===== src/rtl/ps2_key_decoder.sv =====
// PS/2 set-2 key decoder: prefix FSM, arrow-key hold levels and a show-ahead event FIFO.
// Optional macro PS2_TYPEMATIC_FILTER_EN suppresses repeated makes of already-held keys.
module ps2_key_decoder #(
    parameter int FIFO_DEPTH = 8,
    parameter int CODE_W     = 8
) (
    input  logic              clock,
    input  logic              reset,
    input  logic [7:0]        scan_data,
    input  logic              scan_valid,
    output logic [CODE_W+1:0] evt_data,
    output logic              evt_valid,
    input  logic              evt_ready,
    output logic              key_up,
    output logic              key_down,
    output logic              key_left,
    output logic              key_right,
    output logic              overflow,
    input  logic              clear_ovf
);

    localparam int AW = $clog2(FIFO_DEPTH);
    localparam int CW = AW + 1;

    typedef enum logic [1:0] {IDLE, EXT, BRK, EXT_BRK} state_t;

    function automatic logic [7:0] translate(input logic [7:0] b);
        case (b)
            8'h1D:   translate = 8'd87;
            8'h1B:   translate = 8'd83;
            8'h1C:   translate = 8'd65;
            8'h23:   translate = 8'd68;
            default: translate = b;
        endcase
    endfunction

    state_t              state, state_next;
    logic                done, is_ext, is_break;
    logic [CODE_W-1:0]   code;
    logic [3:0]          keys, arrow_hit, wasd_hit;
    logic                repeat_make, push, pop, full, push_ok, drop;
    logic [AW-1:0]       wr_ptr, rd_ptr;
    logic [CW-1:0]       count;
    logic [CODE_W+1:0]   mem [FIFO_DEPTH];

    always_ff @(posedge clock or posedge reset) begin
        if (reset) state <= IDLE;
        else       state <= state_next;
    end

    always_comb begin
        state_next = state;
        done       = 1'b0;
        is_ext     = (state == EXT) || (state == EXT_BRK);
        is_break   = (state == BRK) || (state == EXT_BRK);
        if (scan_valid) begin
            case (state)
                IDLE:    if (scan_data == 8'hE0) state_next = EXT;
                         else if (scan_data == 8'hF0) state_next = BRK;
                         else done = 1'b1;
                EXT:     if (scan_data == 8'hF0) state_next = EXT_BRK;
                         else if (scan_data == 8'hE0) state_next = EXT;
                         else begin done = 1'b1; state_next = IDLE; end
                BRK:     if (scan_data == 8'hE0) state_next = EXT_BRK;
                         else if (scan_data == 8'hF0) state_next = BRK;
                         else begin done = 1'b1; state_next = IDLE; end
                default: if (scan_data == 8'hE0 || scan_data == 8'hF0) state_next = EXT_BRK;
                         else begin done = 1'b1; state_next = IDLE; end
            endcase
        end
    end

    assign code      = CODE_W'(translate(scan_data));
    assign arrow_hit = {scan_data == 8'h75, scan_data == 8'h72, scan_data == 8'h6B, scan_data == 8'h74};
    assign wasd_hit  = {scan_data == 8'h1D, scan_data == 8'h1B, scan_data == 8'h1C, scan_data == 8'h23};

`ifdef PS2_TYPEMATIC_FILTER_EN
    logic [3:0] wasd_held;
    assign repeat_make = !is_break && ((|(arrow_hit & keys)) || (|(wasd_hit & wasd_held)));

    always_ff @(posedge clock or posedge reset) begin
        if (reset)     wasd_held <= '0;
        else if (done) wasd_held <= is_break ? (wasd_held & ~wasd_hit) : (wasd_held | wasd_hit);
    end
`else
    assign repeat_make = 1'b0;
`endif

    assign push    = done && !repeat_make;
    assign full    = (count == CW'(FIFO_DEPTH));
    assign evt_valid = (count != '0);
    assign pop     = evt_valid && evt_ready;
    // A full FIFO still accepts a push when the head leaves in the same cycle.
    assign push_ok = push && (!full || pop);
    assign drop    = push && full && !pop;

    always_ff @(posedge clock or posedge reset) begin
        if (reset) begin
            wr_ptr   <= '0;
            rd_ptr   <= '0;
            count    <= '0;
            keys     <= '0;
            overflow <= 1'b0;
        end else begin
            if (push_ok) wr_ptr <= wr_ptr + AW'(1);
            if (pop)     rd_ptr <= rd_ptr + AW'(1);
            count <= count + CW'(push_ok) - CW'(pop);
            if (done) keys <= is_break ? (keys & ~arrow_hit) : (keys | arrow_hit);
            if (drop)           overflow <= 1'b1;
            else if (clear_ovf) overflow <= 1'b0;
        end
    end

    always_ff @(posedge clock) begin
        if (push_ok) mem[wr_ptr] <= {is_break, is_ext, code};
    end

    assign evt_data  = evt_valid ? mem[rd_ptr] : '0;
    assign key_up    = keys[3];
    assign key_down  = keys[2];
    assign key_left  = keys[1];
    assign key_right = keys[0];

endmodule


===== config.mk =====
export PLATFORM = asap7
export DESIGN_NAME = ps2_key_decoder
export DESIGN_NICKNAME = d
export VERILOG_FILES = /design/src/rtl/ps2_key_decoder.sv
export SDC_FILE = /design/constraint.sdc
export NUM_CORES = 1
export LEC_CHECK = 0
export BUFFER_PORTS_ARGS = -buffer_cell BUFx2_ASAP7_75t_R
export CAP_MARGIN = 20
export CORE_UTILIZATION = 60
export CORNER = BC
export DETAILED_ROUTE_END_ITERATION = 8
export GPL_TIMING_DRIVEN = 0
export PLACE_DENSITY = 0.76
export RECOVER_POWER = 25
export SLEW_MARGIN = 20
export SYNTH_ARGS = -nofsm -noshare
export SYNTH_HDL_FRONTEND = slang
export SYNTH_SLANG_ARGS = --single-unit

===== constraint.sdc =====
# times in ps, capacitances in fF
create_clock -name clock -period 430 [get_ports clock]
set_input_delay 21.5 -clock clock [delete_from_list [all_inputs] [get_ports clock]]
set_output_delay 21.5 -clock clock [all_outputs]
set_load 0.5 [all_outputs]

===== asap7_excerpts/config.mk =====
# Some lines of asap7/config.mk
# A value set with ?= is a default, which the design's own settings replace.
export DONT_USE_CELLS          = *x1p*_ASAP7* *xp*_ASAP7*
export DONT_USE_CELLS          += SDF* ICG*
export IO_PLACER_H             ?= M4
export IO_PLACER_V             ?= M5
export PLACE_DENSITY ?= 0.60
export MIN_ROUTING_LAYER       ?= M2
export MIN_CLK_ROUTING_LAYER   ?= M4
export MAX_ROUTING_LAYER       ?= M7

===== asap7_excerpts/tech.lef =====
# Some lines of asap7/lef/asap7_tech_1x_201209.lef
LAYER M1
  TYPE ROUTING ;
  DIRECTION VERTICAL ;
  PITCH 0.036 ;
  WIDTH 0.018 ;
END M1
LAYER M2
  TYPE ROUTING ;
  DIRECTION HORIZONTAL ;
  WIDTH 0.018 ;
  PITCH 0.045 0.036 ;
END M2
LAYER M3
  TYPE ROUTING ;
  DIRECTION VERTICAL ;
  PITCH 0.036 ;
  WIDTH 0.018 ;
END M3
LAYER M4
  TYPE ROUTING ;
  DIRECTION HORIZONTAL ;
  PITCH 0.048 ;
  WIDTH 0.024 ;
END M4
LAYER M5
  TYPE ROUTING ;
  DIRECTION VERTICAL ;
  PITCH 0.048 ;
  WIDTH 0.024 ;
END M5
LAYER M6
  TYPE ROUTING ;
  DIRECTION HORIZONTAL ;
  PITCH 0.064 ;
  WIDTH 0.032 ;
END M6
LAYER M7
  TYPE ROUTING ;
  DIRECTION VERTICAL ;
  PITCH 0.064 ;
  WIDTH 0.032 ;
  TYPE ROUTING ;
  DIRECTION VERTICAL ;
END M7
# Some lines of asap7/lef/asap7sc7p5t_28_R_1x_220121a.lef
SITE asap7sc7p5t
  CLASS CORE ;
  SIZE 0.054 BY 0.270 ;
END asap7sc7p5t

===== asap7_excerpts/setRC.tcl =====
# Some lines of asap7/setRC.tcl
# Resistance in kohm and capacitance in fF, per um of wire. Final timing uses extracted values instead.
set_layer_rc -layer M2 -resistance 4.62311E-02 -capacitance 1.84542E-01
set_layer_rc -layer M3 -resistance 3.63251E-02 -capacitance 1.53955E-01
set_layer_rc -layer M4 -resistance 2.03083E-02 -capacitance 1.89434E-01
set_layer_rc -layer M5 -resistance 1.93005E-02 -capacitance 1.71593E-01
set_layer_rc -layer M6 -resistance 1.18619E-02 -capacitance 1.76146E-01
set_layer_rc -layer M7 -resistance 1.25311E-02 -capacitance 1.47030E-01
set_wire_rc -signal -resistance 3.23151E-02 -capacitance 1.73323E-01
set_wire_rc -clock -resistance 5.13971E-02 -capacitance 1.44549E-01

===== asap7_excerpts/cells.lib =====
/* Parts of the Liberty data used for synthesis and timing (excerpt, values as in the source). It
   holds, for a selection of cell families, the type with the most instances after synthesis (run
   1). Some cells of the worst setup path after synthesis (run 1) are included. Some of that path's
   arcs have their delay table, with only the index points near the path's slews and loads. Where
   several tables fit an arc's edges, the slowest sets its delay; tables that set no delay on this
   path are left out. Units and nominal conditions, the same in each file, are given once.
   Everything else is left out. */
/* asap7/lib/NLDM/asap7sc7p5t_AO_RVT_FF_nldm_211120.lib.gz */
library (asap7sc7p5t_AO_RVT_FF_nldm_211120) {
  delay_model : table_lookup;
  capacitive_load_unit (1,ff);
  leakage_power_unit : "1pW";
  time_unit : "1ps";
  voltage_unit : "1V";
  input_threshold_pct_fall : 50;
  input_threshold_pct_rise : 50;
  nom_temperature : 0;
  nom_voltage : 0.77;
  output_threshold_pct_fall : 50;
  output_threshold_pct_rise : 50;
  slew_lower_threshold_pct_fall : 10;
  slew_lower_threshold_pct_rise : 10;
  slew_upper_threshold_pct_fall : 90;
  slew_upper_threshold_pct_rise : 90;
  operating_conditions (PVT_0P77V_0C) {
    process : 1;
    temperature : 0;
    voltage : 0.77;
  }
  lu_table_template (delay_template_7x7_x1) {
    variable_1 : input_net_transition;
    variable_2 : total_output_net_capacitance;
  }
  cell (AO21x1_ASAP7_75t_R) {
    area : 0.08748;
    pin (Y) {
      direction : output;
      function : "(A1 * A2) + (B)";
      max_capacitance : 46.08;
      timing () {
        related_pin : "B";
        timing_sense : positive_unate;
        timing_type : combinational;
        when : "(!A1 * A2)";
        cell_fall (delay_template_7x7_x1) {
          index_1 ("20, 40, 80");
          index_2 ("1.44, 2.88, 5.76");
          values ( \
            "20.3957, 24.1997, 31.1317", \
            "23.7052, 27.5874, 34.5734", \
            "28.6314, 32.6428, 39.769" \
          );
        }
      }
    }
    pin (A1) {
      direction : input;
      capacitance : 0.620008;
      rise_capacitance : 0.620008;
      fall_capacitance : 0.611597;
    }
    pin (A2) {
      direction : input;
      capacitance : 0.634173;
      rise_capacitance : 0.634173;
      fall_capacitance : 0.634001;
    }
    pin (B) {
      direction : input;
      capacitance : 0.634463;
      rise_capacitance : 0.626818;
      fall_capacitance : 0.634463;
    }
  }
}
/* asap7/lib/NLDM/asap7sc7p5t_OA_RVT_FF_nldm_211120.lib.gz */
library (asap7sc7p5t_OA_RVT_FF_nldm_211120) {
  cell (OA21x2_ASAP7_75t_R) {
    area : 0.10206;
    leakage_power () {
      value : 118.393;
    }
    pin (Y) {
      direction : output;
      function : "(A1 * B) + (A2 * B)";
      max_capacitance : 92.16;
    }
    pin (A1) {
      direction : input;
      capacitance : 0.618357;
      rise_capacitance : 0.61012;
      fall_capacitance : 0.618357;
    }
    pin (A2) {
      direction : input;
      capacitance : 0.64849;
      rise_capacitance : 0.64849;
      fall_capacitance : 0.648421;
    }
    pin (B) {
      direction : input;
      capacitance : 0.636321;
      rise_capacitance : 0.636321;
      fall_capacitance : 0.629252;
    }
  }
}
/* asap7/lib/NLDM/asap7sc7p5t_SIMPLE_RVT_FF_nldm_211120.lib.gz */
library (asap7sc7p5t_SIMPLE_RVT_FF_nldm_250407) {
  lu_table_template (delay_template_7x7) {
    variable_1 : input_net_transition;
    variable_2 : total_output_net_capacitance;
  }
  cell (AND3x1_ASAP7_75t_R) {
    area : 0.08748;
    pin (Y) {
      direction : output;
      function : "(A * B * C)";
      max_capacitance : 46.08;
      timing () {
        related_pin : "C";
        timing_sense : positive_unate;
        timing_type : combinational;
        cell_fall (delay_template_7x7) {
          index_1 ("10, 20, 40");
          index_2 ("0.72, 1.44, 2.88");
          values ( \
            "13.1027, 15.0537, 18.5917", \
            "15.9746, 17.9579, 21.5274", \
            "20.0091, 22.0642, 25.6933" \
          );
        }
      }
    }
    pin (A) {
      direction : input;
      capacitance : 0.653322;
      rise_capacitance : 0.652422;
      fall_capacitance : 0.653322;
    }
    pin (B) {
      direction : input;
      capacitance : 0.612447;
      rise_capacitance : 0.612447;
      fall_capacitance : 0.601276;
    }
    pin (C) {
      direction : input;
      capacitance : 0.645417;
      rise_capacitance : 0.645417;
      fall_capacitance : 0.633478;
    }
  }
  cell (FAx1_ASAP7_75t_R) {
    area : 0.20412;
    pin (CON) {
      direction : output;
      function : "(!A * !B) + (!A * !CI) + (!B * !CI)";
      max_capacitance : 46.08;
      timing () {
        related_pin : "CI";
        timing_sense : negative_unate;
        timing_type : combinational;
        when : "(!A * B)";
        cell_rise (delay_template_7x7) {
          index_1 ("10, 20");
          index_2 ("0.72, 1.44, 2.88");
          values ( \
            "14.9002, 18.8075, 26.4331", \
            "17.9819, 21.8717, 29.5052" \
          );
        }
      }
    }
    pin (SN) {
      direction : output;
      function : "(A * B * !CI) + (A * !B * CI) + (!A * B * CI) + (!A * !B * !CI)";
      max_capacitance : 46.08;
    }
    pin (A) {
      direction : input;
      capacitance : 2.04328;
      rise_capacitance : 2.04328;
      fall_capacitance : 2.0414;
    }
    pin (B) {
      direction : input;
      capacitance : 2.24198;
      rise_capacitance : 2.23871;
      fall_capacitance : 2.24198;
    }
    pin (CI) {
      direction : input;
      capacitance : 1.65129;
      rise_capacitance : 1.64904;
      fall_capacitance : 1.65129;
    }
  }
  cell (NAND2x1_ASAP7_75t_R) {
    area : 0.08748;
    cell_leakage_power : 73.0228;
    leakage_power () {
      value : 73.0228;
    }
    pin (Y) {
      direction : output;
      function : "(!A) + (!B)";
      max_capacitance : 46.08;
    }
    pin (A) {
      direction : input;
      capacitance : 1.07898;
      rise_capacitance : 1.07898;
      fall_capacitance : 1.04531;
    }
    pin (B) {
      direction : input;
      capacitance : 1.08055;
      rise_capacitance : 1.07894;
      fall_capacitance : 1.08055;
    }
  }
  cell (OR3x1_ASAP7_75t_R) {
    area : 0.08748;
    pin (Y) {
      direction : output;
      function : "(A) + (B) + (C)";
      max_capacitance : 46.08;
      timing () {
        related_pin : "B";
        timing_sense : positive_unate;
        timing_type : combinational;
        cell_fall (delay_template_7x7) {
          index_1 ("10, 20");
          index_2 ("2.88, 5.76, 11.52");
          values ( \
            "27.0857, 34.4821, 48.1633", \
            "29.2927, 36.6892, 50.3726" \
          );
        }
      }
    }
    pin (A) {
      direction : input;
      capacitance : 0.653695;
      rise_capacitance : 0.653695;
      fall_capacitance : 0.652467;
    }
    pin (B) {
      direction : input;
      capacitance : 0.613187;
      rise_capacitance : 0.60146;
      fall_capacitance : 0.613187;
    }
    pin (C) {
      direction : input;
      capacitance : 0.646268;
      rise_capacitance : 0.633163;
      fall_capacitance : 0.646268;
    }
  }
  cell (XNOR2x2_ASAP7_75t_R) {
    area : 0.16038;
    pin (Y) {
      direction : output;
      function : "(A * B) + (!A * !B)";
      max_capacitance : 92.16;
      timing () {
        related_pin : "B";
        timing_sense : non_unate;
        timing_type : combinational;
        cell_rise (delay_template_7x7) {
          index_1 ("5, 10, 20");
          index_2 ("1.44, 2.88, 5.76");
          values ( \
            "20.2804, 22.5535, 26.6155", \
            "21.748, 24.0141, 28.081", \
            "24.3823, 26.647, 30.717" \
          );
        }
      }
    }
    pin (A) {
      direction : input;
      capacitance : 1.08224;
      rise_capacitance : 1.07583;
      fall_capacitance : 1.08224;
    }
    pin (B) {
      direction : input;
      capacitance : 1.01434;
      rise_capacitance : 1.01434;
      fall_capacitance : 0.918217;
    }
  }
}
/* asap7/lib/NLDM/asap7sc7p5t_SEQ_RVT_FF_nldm_220123.lib */
library (asap7sc7p5t_SEQ_RVT_FF_nldm_220123) {
  cell (DFFHQNx1_ASAP7_75t_R) {
    area : 0.2916;
    leakage_power () {
      value : 150.698;
    }
    pin (QN) {
      direction : output;
      function : "IQN";
      max_capacitance : 46.08;
    }
    pin (CLK) {
      direction : input;
      capacitance : 0.52201;
      rise_capacitance : 0.517449;
      fall_capacitance : 0.52201;
    }
    pin (D) {
      direction : input;
      capacitance : 0.62135;
      rise_capacitance : 0.62135;
      fall_capacitance : 0.619256;
    }
    ff (IQN,IQNN) {
      clocked_on : "CLK";
      next_state : "!D";
    }
  }
}

### Use of the excerpt's cells after synthesis (run 1)

Instances and area
* NAND2x1: count 128, area 11.197 um^2
* OA21x2: count 87, area 8.879 um^2
* DFFHQNx1: count 80, area 23.328 um^2
* OR3x1: count 28, area 2.449 um^2
* AND3x1: count 18, area 1.575 um^2
* AO21x1: count 8, area 0.700 um^2
* XNOR2x2: count 7, area 1.123 um^2
* FAx1: count 1, area 0.204 um^2
* types not in the excerpt (21): count 204, area 22.089 um^2
* total: count 561, area 71.544 um^2

### Worst setup path after synthesis (run 1), arc by arc

Ideal clock, no wire load.

* kind: register to register
* launch clock arrival: 0.0 ps

Arc by arc
* DFFASRHQNx1: pins CLK to QN, transitions rise to fall, input transition 0.0 ps, fanout 6, output load 4.19 fF, cell delay 49.6 ps, output arrival 49.6 ps
* AND3x1: pins C to Y, transitions fall to fall, input transition 33.0 ps, fanout 2, output load 1.11 fF, cell delay 19.7 ps, output arrival 69.3 ps
* AND2x2: pins A to Y, transitions fall to fall, input transition 8.6 ps, fanout 9, output load 5.52 fF, cell delay 21.8 ps, output arrival 91.1 ps
* OR3x1: pins B to Y, transitions fall to fall, input transition 16.9 ps, fanout 5, output load 4.36 fF, cell delay 32.4 ps, output arrival 123.5 ps
* AO21x1: pins B to Y, transitions fall to fall, input transition 26.3 ps, fanout 1, output load 1.65 fF, cell delay 22.0 ps, output arrival 145.5 ps
* FAx1: pins CI to CON, transitions fall to rise, input transition 11.9 ps, fanout 1, output load 1.08 fF, cell delay 17.4 ps, output arrival 163.0 ps
* XOR2x2: pins B to Y, transitions rise to rise, input transition 29.3 ps, fanout 1, output load 1.01 fF, cell delay 29.6 ps, output arrival 192.6 ps
* XNOR2x2: pins B to Y, transitions rise to rise, input transition 8.1 ps, fanout 1, output load 0.62 fF, cell delay 19.9 ps, output arrival 212.5 ps

* data arrival time: 212.5 ps
* required time: 415.3 ps
* setup slack: 202.8 ps

==> results.cfg, run 1 <==
[drt]
wl_per_cell_um = 2.013
num_vias = 4968
vias_per_cell = 7.037
wirelength_mm = 1.421
drt-initial-drc-count = 91
drtPass1Iterations = 3
drc = 0
ant_nets = 0

[yosys]
ys_seq_area_share_pct = 41.61
yosysWarnings = 1
ys_async_sr_fraction_pct = 17.53
synthFlopType = DFFHQNx1
post_synth_inst_count = 561
ys_ff_latch = 97
synthDistinctLibCells = 29
avgSynthCellArea_sq_um = 0.1275
netlist_area_sq_um = 71.54

[final_layout]
diodes = 0
layout_common_cells = 128 x NAND2x1, 87 x OA21x2, 80 x DFFHQNx1
drive_above_1_share_pct = 36.90
fin_nets = 635
syn2layout_area_growth_pct = 9.802
post-route-util_pct = 67.01
layout_commonest_cell = NAND2x1
fillCellCount = 628

[setup_path]
cp-start-kind = flip-flop
worst-endpoint-required_ps = 409
worstPathCellList = BUFx2, BUFx2, NAND2x1, OA211x2, OR3x1, AND3x1, BUFx2
worstSetupPathType = reg2out
r2r_cells = 7
crit_slowest_cell = DFFASRHQNx1
cp-end-kind = output pin
crit_arrival_ps = 239
crit_top_cell = BUFx2
slowest_delay_ps = 41
crit_fanout = 10

[cts]
cts_setup_buffers = 0
clk_latency_ps = 50
cts.path.max_buffers = 2
cts_sinks = 97
cts.clk_slew.worst_paths_ps = 23
cts_root_buffer = BUFx4
h-tree-depth = 3
cts_tree = done
cts_buffers = 9

[sta]
fmax_mhz = 3841
setup_viol = 0
relSlewSlack_pct = 66.18
rsz0062_at_grt = no
hold_viol = 0
layout_min_cycle_time_ps = 260.4
drv_slew = 0
whs_ps = 0.9096
worst_pin_slew_ps = 108.2
period_share_pct = 60.55
fin_tns_setup_ps = 0
clock_skew_ps = 4.159

[floorplan]
dieHeight_um = 12.92
coreArea_sq_um = 117.2
ios = 29
start_util_pct = 61.03
dieWidth_um = 12.92
dieArea_sq_um = 166.9
rows = 40

[pwr]
p_per_area_nw_per_um2 = 23810
peakVddDrop_v = 0.009449
finalPower_mw = 1.870
leakagePower_nw = 47.85

[run_status]
status = finished clean

[placed_design]
port_buffers = 28
place_hpwl_mm = 1.020
gp_congestion = 0.5978

[global_route]
grtUsageTotal_pct = 10.73
grt_util_m2_pct = 23.02
use_m4_pct = 2.766
grt_max_degree = 18
top_usage_layer = M3
grt_pass1_vias = 4596
grt_pass1_wl_mm = 2.234
gr-total-overflow = 0
grtUsagem3_pct = 23.58

[min_path]
hp-class = in2reg
worstHoldPathCells = 3

[run]
max_cap_viol_count = 0
-- through the flow --
| stage | instance area [sq um] | setup WS, ps | instances |
|---|---|---|---|
| finish | 78.56 | 169.6 | 706 |
| global route | 78.56 | 163.1 | 706 |
| CTS | 78.57 | 171.1 | 706 |
| detailed placement | 76.62 | 191.8 | 685 |
| global placement | 76.62 | 192.2 | 685 |
| floorplan | 72.24 | 202.8 | 577 |
-- what timing repair did --
item	CTS	global route
hold endpoints to repair	20	0
resized for setup	0	0
hold buffers	5	0
-- power breakdown --
group          switching, mW  internal (mW)  total [mW]
clock                  0.112         0.0783       0.190
combinational          0.394          0.541       0.935
sequential             0.130          0.615       0.745
total                  0.636           1.23        1.87
-- logic make-up (layout without fill, tap and decap cells) --
kind of cell,count (synthesis),in the layout,synth area share [%]
AO/OA/AOI/OAI,145,145,21.58
other,1,17,0.06114
AND/OR/NAND/NOR,206,206,25.94
buffers and inverters,103,152,8.722
adder cells (fa/ha/maj),1,1,0.2853
flip-flops,97,97,41.61
XOR/XNOR,8,8,1.793
-- final cells by class --
cell class,instances,area (sq um),share of cell area [%]
plain buffers,37,3.324,4.232
multi-input cells,360,35.49,45.17
repair buffers,33,2.406,3.062
well taps,80,2.333,2.970
flip-flops and latches,97,29.77,37.90
clock inverters,3,0.2187,0.2784
clock buffers,13,1.371,1.745
tie cells,17,0.7436,0.9465
inverters,66,2.901,3.693
-- synthesized netlist by cell type (all sizes together), types with 5 or more instances --
cell type | instances | area, sq um
INV | 66 | 2.901
AND4 | 5 | 0.5103
NAND2 | 128 | 11.20
AND3 | 18 | 1.575
AO21 | 8 | 0.6998
NOR2 | 7 | 0.6124
DFFASRHQN | 17 | 6.444
AND2 | 5 | 0.4374
OR3 | 28 | 2.449
OR4 | 9 | 0.9185
BUF | 37 | 3.339
OA211 | 41 | 4.782
OA21 | 87 | 8.879
XNOR2 | 7 | 1.123
DFFHQN | 80 | 23.33
-- layer usage --
layer	vias up	routed length, um
M3	229	755
M2	2751	520
M6	0	0
M1	1959	-
M5	0	30
M4	29	114
M7	-	0
-- worst paths after layout --
check | start | to | slack [ps]
max | rd_ptr[0] | evt_data[1] | 170
min | scan_data[4] | state[1] | 0.9
max reg2reg | count[1] | count[2] | 189
min reg2reg | keys[1] | keys[1] | 40
max in group asynchronous | reset | rd_ptr[1] | 404
min in group asynchronous | reset | keys[1] | 6
-- critical path, delay by kind of cell (launching register included) --
kind	cells	cell delay, ps
buffers and inverters	3	70
and+or+nand+nor	3	45
DFF	1	41
AOI/OAI and AO/OA	1	29
-- flip-flops by register name, summed over array words and instances, names as in the netlist --
name	cells
count	4
keys	4
mem	80
overflow	1
rd_ptr	3
state	2
wr_ptr	3
(Power assumes the default switching activity.)
==> run 2: changes to the inputs <==
--- a/config.mk
+++ b/config.mk
@@ -7,11 +7,11 @@
 export LEC_CHECK = 0
 export BUFFER_PORTS_ARGS = -buffer_cell BUFx2_ASAP7_75t_R
 export CAP_MARGIN = 20
-export CORE_UTILIZATION = 60
+export CORE_UTILIZATION = 55
 export CORNER = BC
 export DETAILED_ROUTE_END_ITERATION = 8
 export GPL_TIMING_DRIVEN = 0
-export PLACE_DENSITY = 0.76
+export PLACE_DENSITY = 0.74
 export RECOVER_POWER = 25
 export SLEW_MARGIN = 20
 export SYNTH_ARGS = -nofsm -noshare
==> constraint.sdc (replaced) <==
# times in ps, capacitances in fF
create_clock -name clock -period 225 [get_ports clock]
set_input_delay 11.25 -clock clock [delete_from_list [all_inputs] [get_ports clock]]
set_output_delay 11.25 -clock clock [all_outputs]
set_load 0.5 [all_outputs]
==> results.cfg, run 2 (synthesized netlist as in run 1, its figures left out) <==
[setup_path]
cp-end-kind = output pin
r2r_cells = 8
worstSetupPathType = reg2out
crit_arrival_ps = 221
cp-start-kind = flip-flop
worst-endpoint-required_ps = 214
crit_fanout = 10

[sta]
worst_pin_slew_ps = 109.2
setup_viol = 10
fmax_mhz = 4300
worst_slack_ps = -7.538
layout_min_cycle_time_ps = 232.5
period_share_pct = 103.4
drv_slew = 0
rsz0062_at_grt = yes
fin_tns_setup_ps = -42.85
relSlewSlack_pct = 65.87
hold_viol = 0
clock_skew_ps = 3.977

[drt]
wl_per_cell_um = 2.045
ant_nets = 0
drc = 0
wirelength_mm = 1.485
wl_m3_um = 793
drt-initial-drc-count = 82
num_vias = 5029
vias_per_cell = 6.927
routed-wl-m4_um = 100
top_layer_used = M5
wirelength_m2_um = 566
drtPass1Iterations = 3

[floorplan]
ios = 29
dieHeight_um = 13.41
start_util_pct = 56.99
coreArea_sq_um = 125.5
dieArea_sq_um = 179.7
rows = 41
dieWidth_um = 13.41

[cts]
clk_latency_ps = 50
cts_sinks = 97
cts_tree = done
cts.clk_slew.worst_paths_ps = 22
h-tree-depth = 3
cts_root_buffer = BUFx4
cts_buffers = 9
cts.path.max_buffers = 2

[final_layout]
reg_top3 = mem: 80 flops, count: 4 flops, keys: 4 flops
layout_common_cells = 127 x NAND2x1, 87 x OA21x2, 80 x DFFHQNx1
post-route-util_pct = 64.65
diodes = 0
fillCellCount = 696
layout_commonest_cell = NAND2x1
drive_above_1_share_pct = 38.98
fin_nets = 653
regArea_sq_um = 29.77
largest_reg_flops = 80
top_register = mem
multi_input_area_sq_um = 35.62
syn2layout_area_growth_pct = 13.43

[pwr]
peakVddDrop_v = 0.01039
p_per_area_nw_per_um2 = 46080
finalPower_mw = 3.740
leakagePower_nw = 50.25

[run]
max_cap_viol_count = 0

[min_path]
hp-class = in2reg
worstHoldPathCells = 4

[global_route]
gr-total-overflow = 0
grt_pass1_wl_mm = 2.299
grtUsageTotal_pct = 10.32
grt_max_degree = 18
grt_pass1_vias = 4635

[run_status]
violations = negative setup slack
status = finished, violations left

[placed_design]
port_buffers = 28
gp_congestion = 0.5809
place_hpwl_mm = 1.046
dp_worst_setup_slack_ps = -8.361
run 2: cell types whose count changed in the layout (fill, tap and decap cells not counted), moves of 2 or more:
cell / previous run / this run
BUFx3: 8 / 21
INVx3: 3 / 1
BUFx6f: 7 / 10
BUFx12f: 0 / 2
BUFx2: 58 / 56
run 2: what timing repair did:
action,4_1_cts,5_1_grt
hold endpoints to repair,32,1
resized for setup,15,7
setup buffers,7,3
setup endpoints to repair,11,11
pin swaps,1,2
hold buffers,12,1
run 2: stage by stage:
step | std cells | cell area, sq um | hold slack, ps
6_report | 726 | 81.15 | 3.105
5_1_grt | 726 | 81.15 | 2.195
4_1_cts | 722 | 80.50 | 0.3603
3_5_place_dp | 687 | 76.75 | 28.59
3_3_place_gp | 687 | 76.75 | 28.26
2_1_floorplan | 577 | 72.32 | 16.25
run 2: report_power, final:
part | internal (mW) | total [mW] | switching [mW]
Clock | 0.190 | 0.415 | 0.225
Combinational | 1.12 | 1.91 | 0.793
Sequential | 1.17 | 1.41 | 0.240
run 2: final timing paths:
path / from / endpoint / slack (ps)
max in group asynchronous: reset / rd_ptr[0] / 196
worst max-delay path: rd_ptr[0] / evt_data[4] / -8
min in group asynchronous: reset / count[2] / 9
worst min register to register: keys[1] / keys[1] / 41
worst min-delay path: scan_data[3] / keys[1] / 3
worst max register to register: count[1] / count[2] / 6
run 2: critical path, stage by stage, from the launching register on:
cell and delay, ps:
DFFASRHQNx1 45, BUFx6f 19, BUFx6f 20, NAND2x1 7, OA211x2 27, OR3x1 22, AND3x1 15, BUFx2 14
run 2: layer usage:
layer | GRT usage (%) | up-vias
M3 | 22.51 | 231
M7 | 0 | -
M1 | - | 1995
M2 | 22.88 | 2780
M5 | 2.422 | 0
M4 | 2.140 | 23
M6 | 0 | 0
run 2: cell type report:
cell class,instances,share of cell area [%]
tap,82,2.946
clock inverter,3,0.3234
inverter,66,3.575
clock buffer,13,2.012
timing repair buffer,51,4.761
buffer,37,4.887
multi-input combinational,360,43.89
tie,17,0.9163
sequential,97,36.69
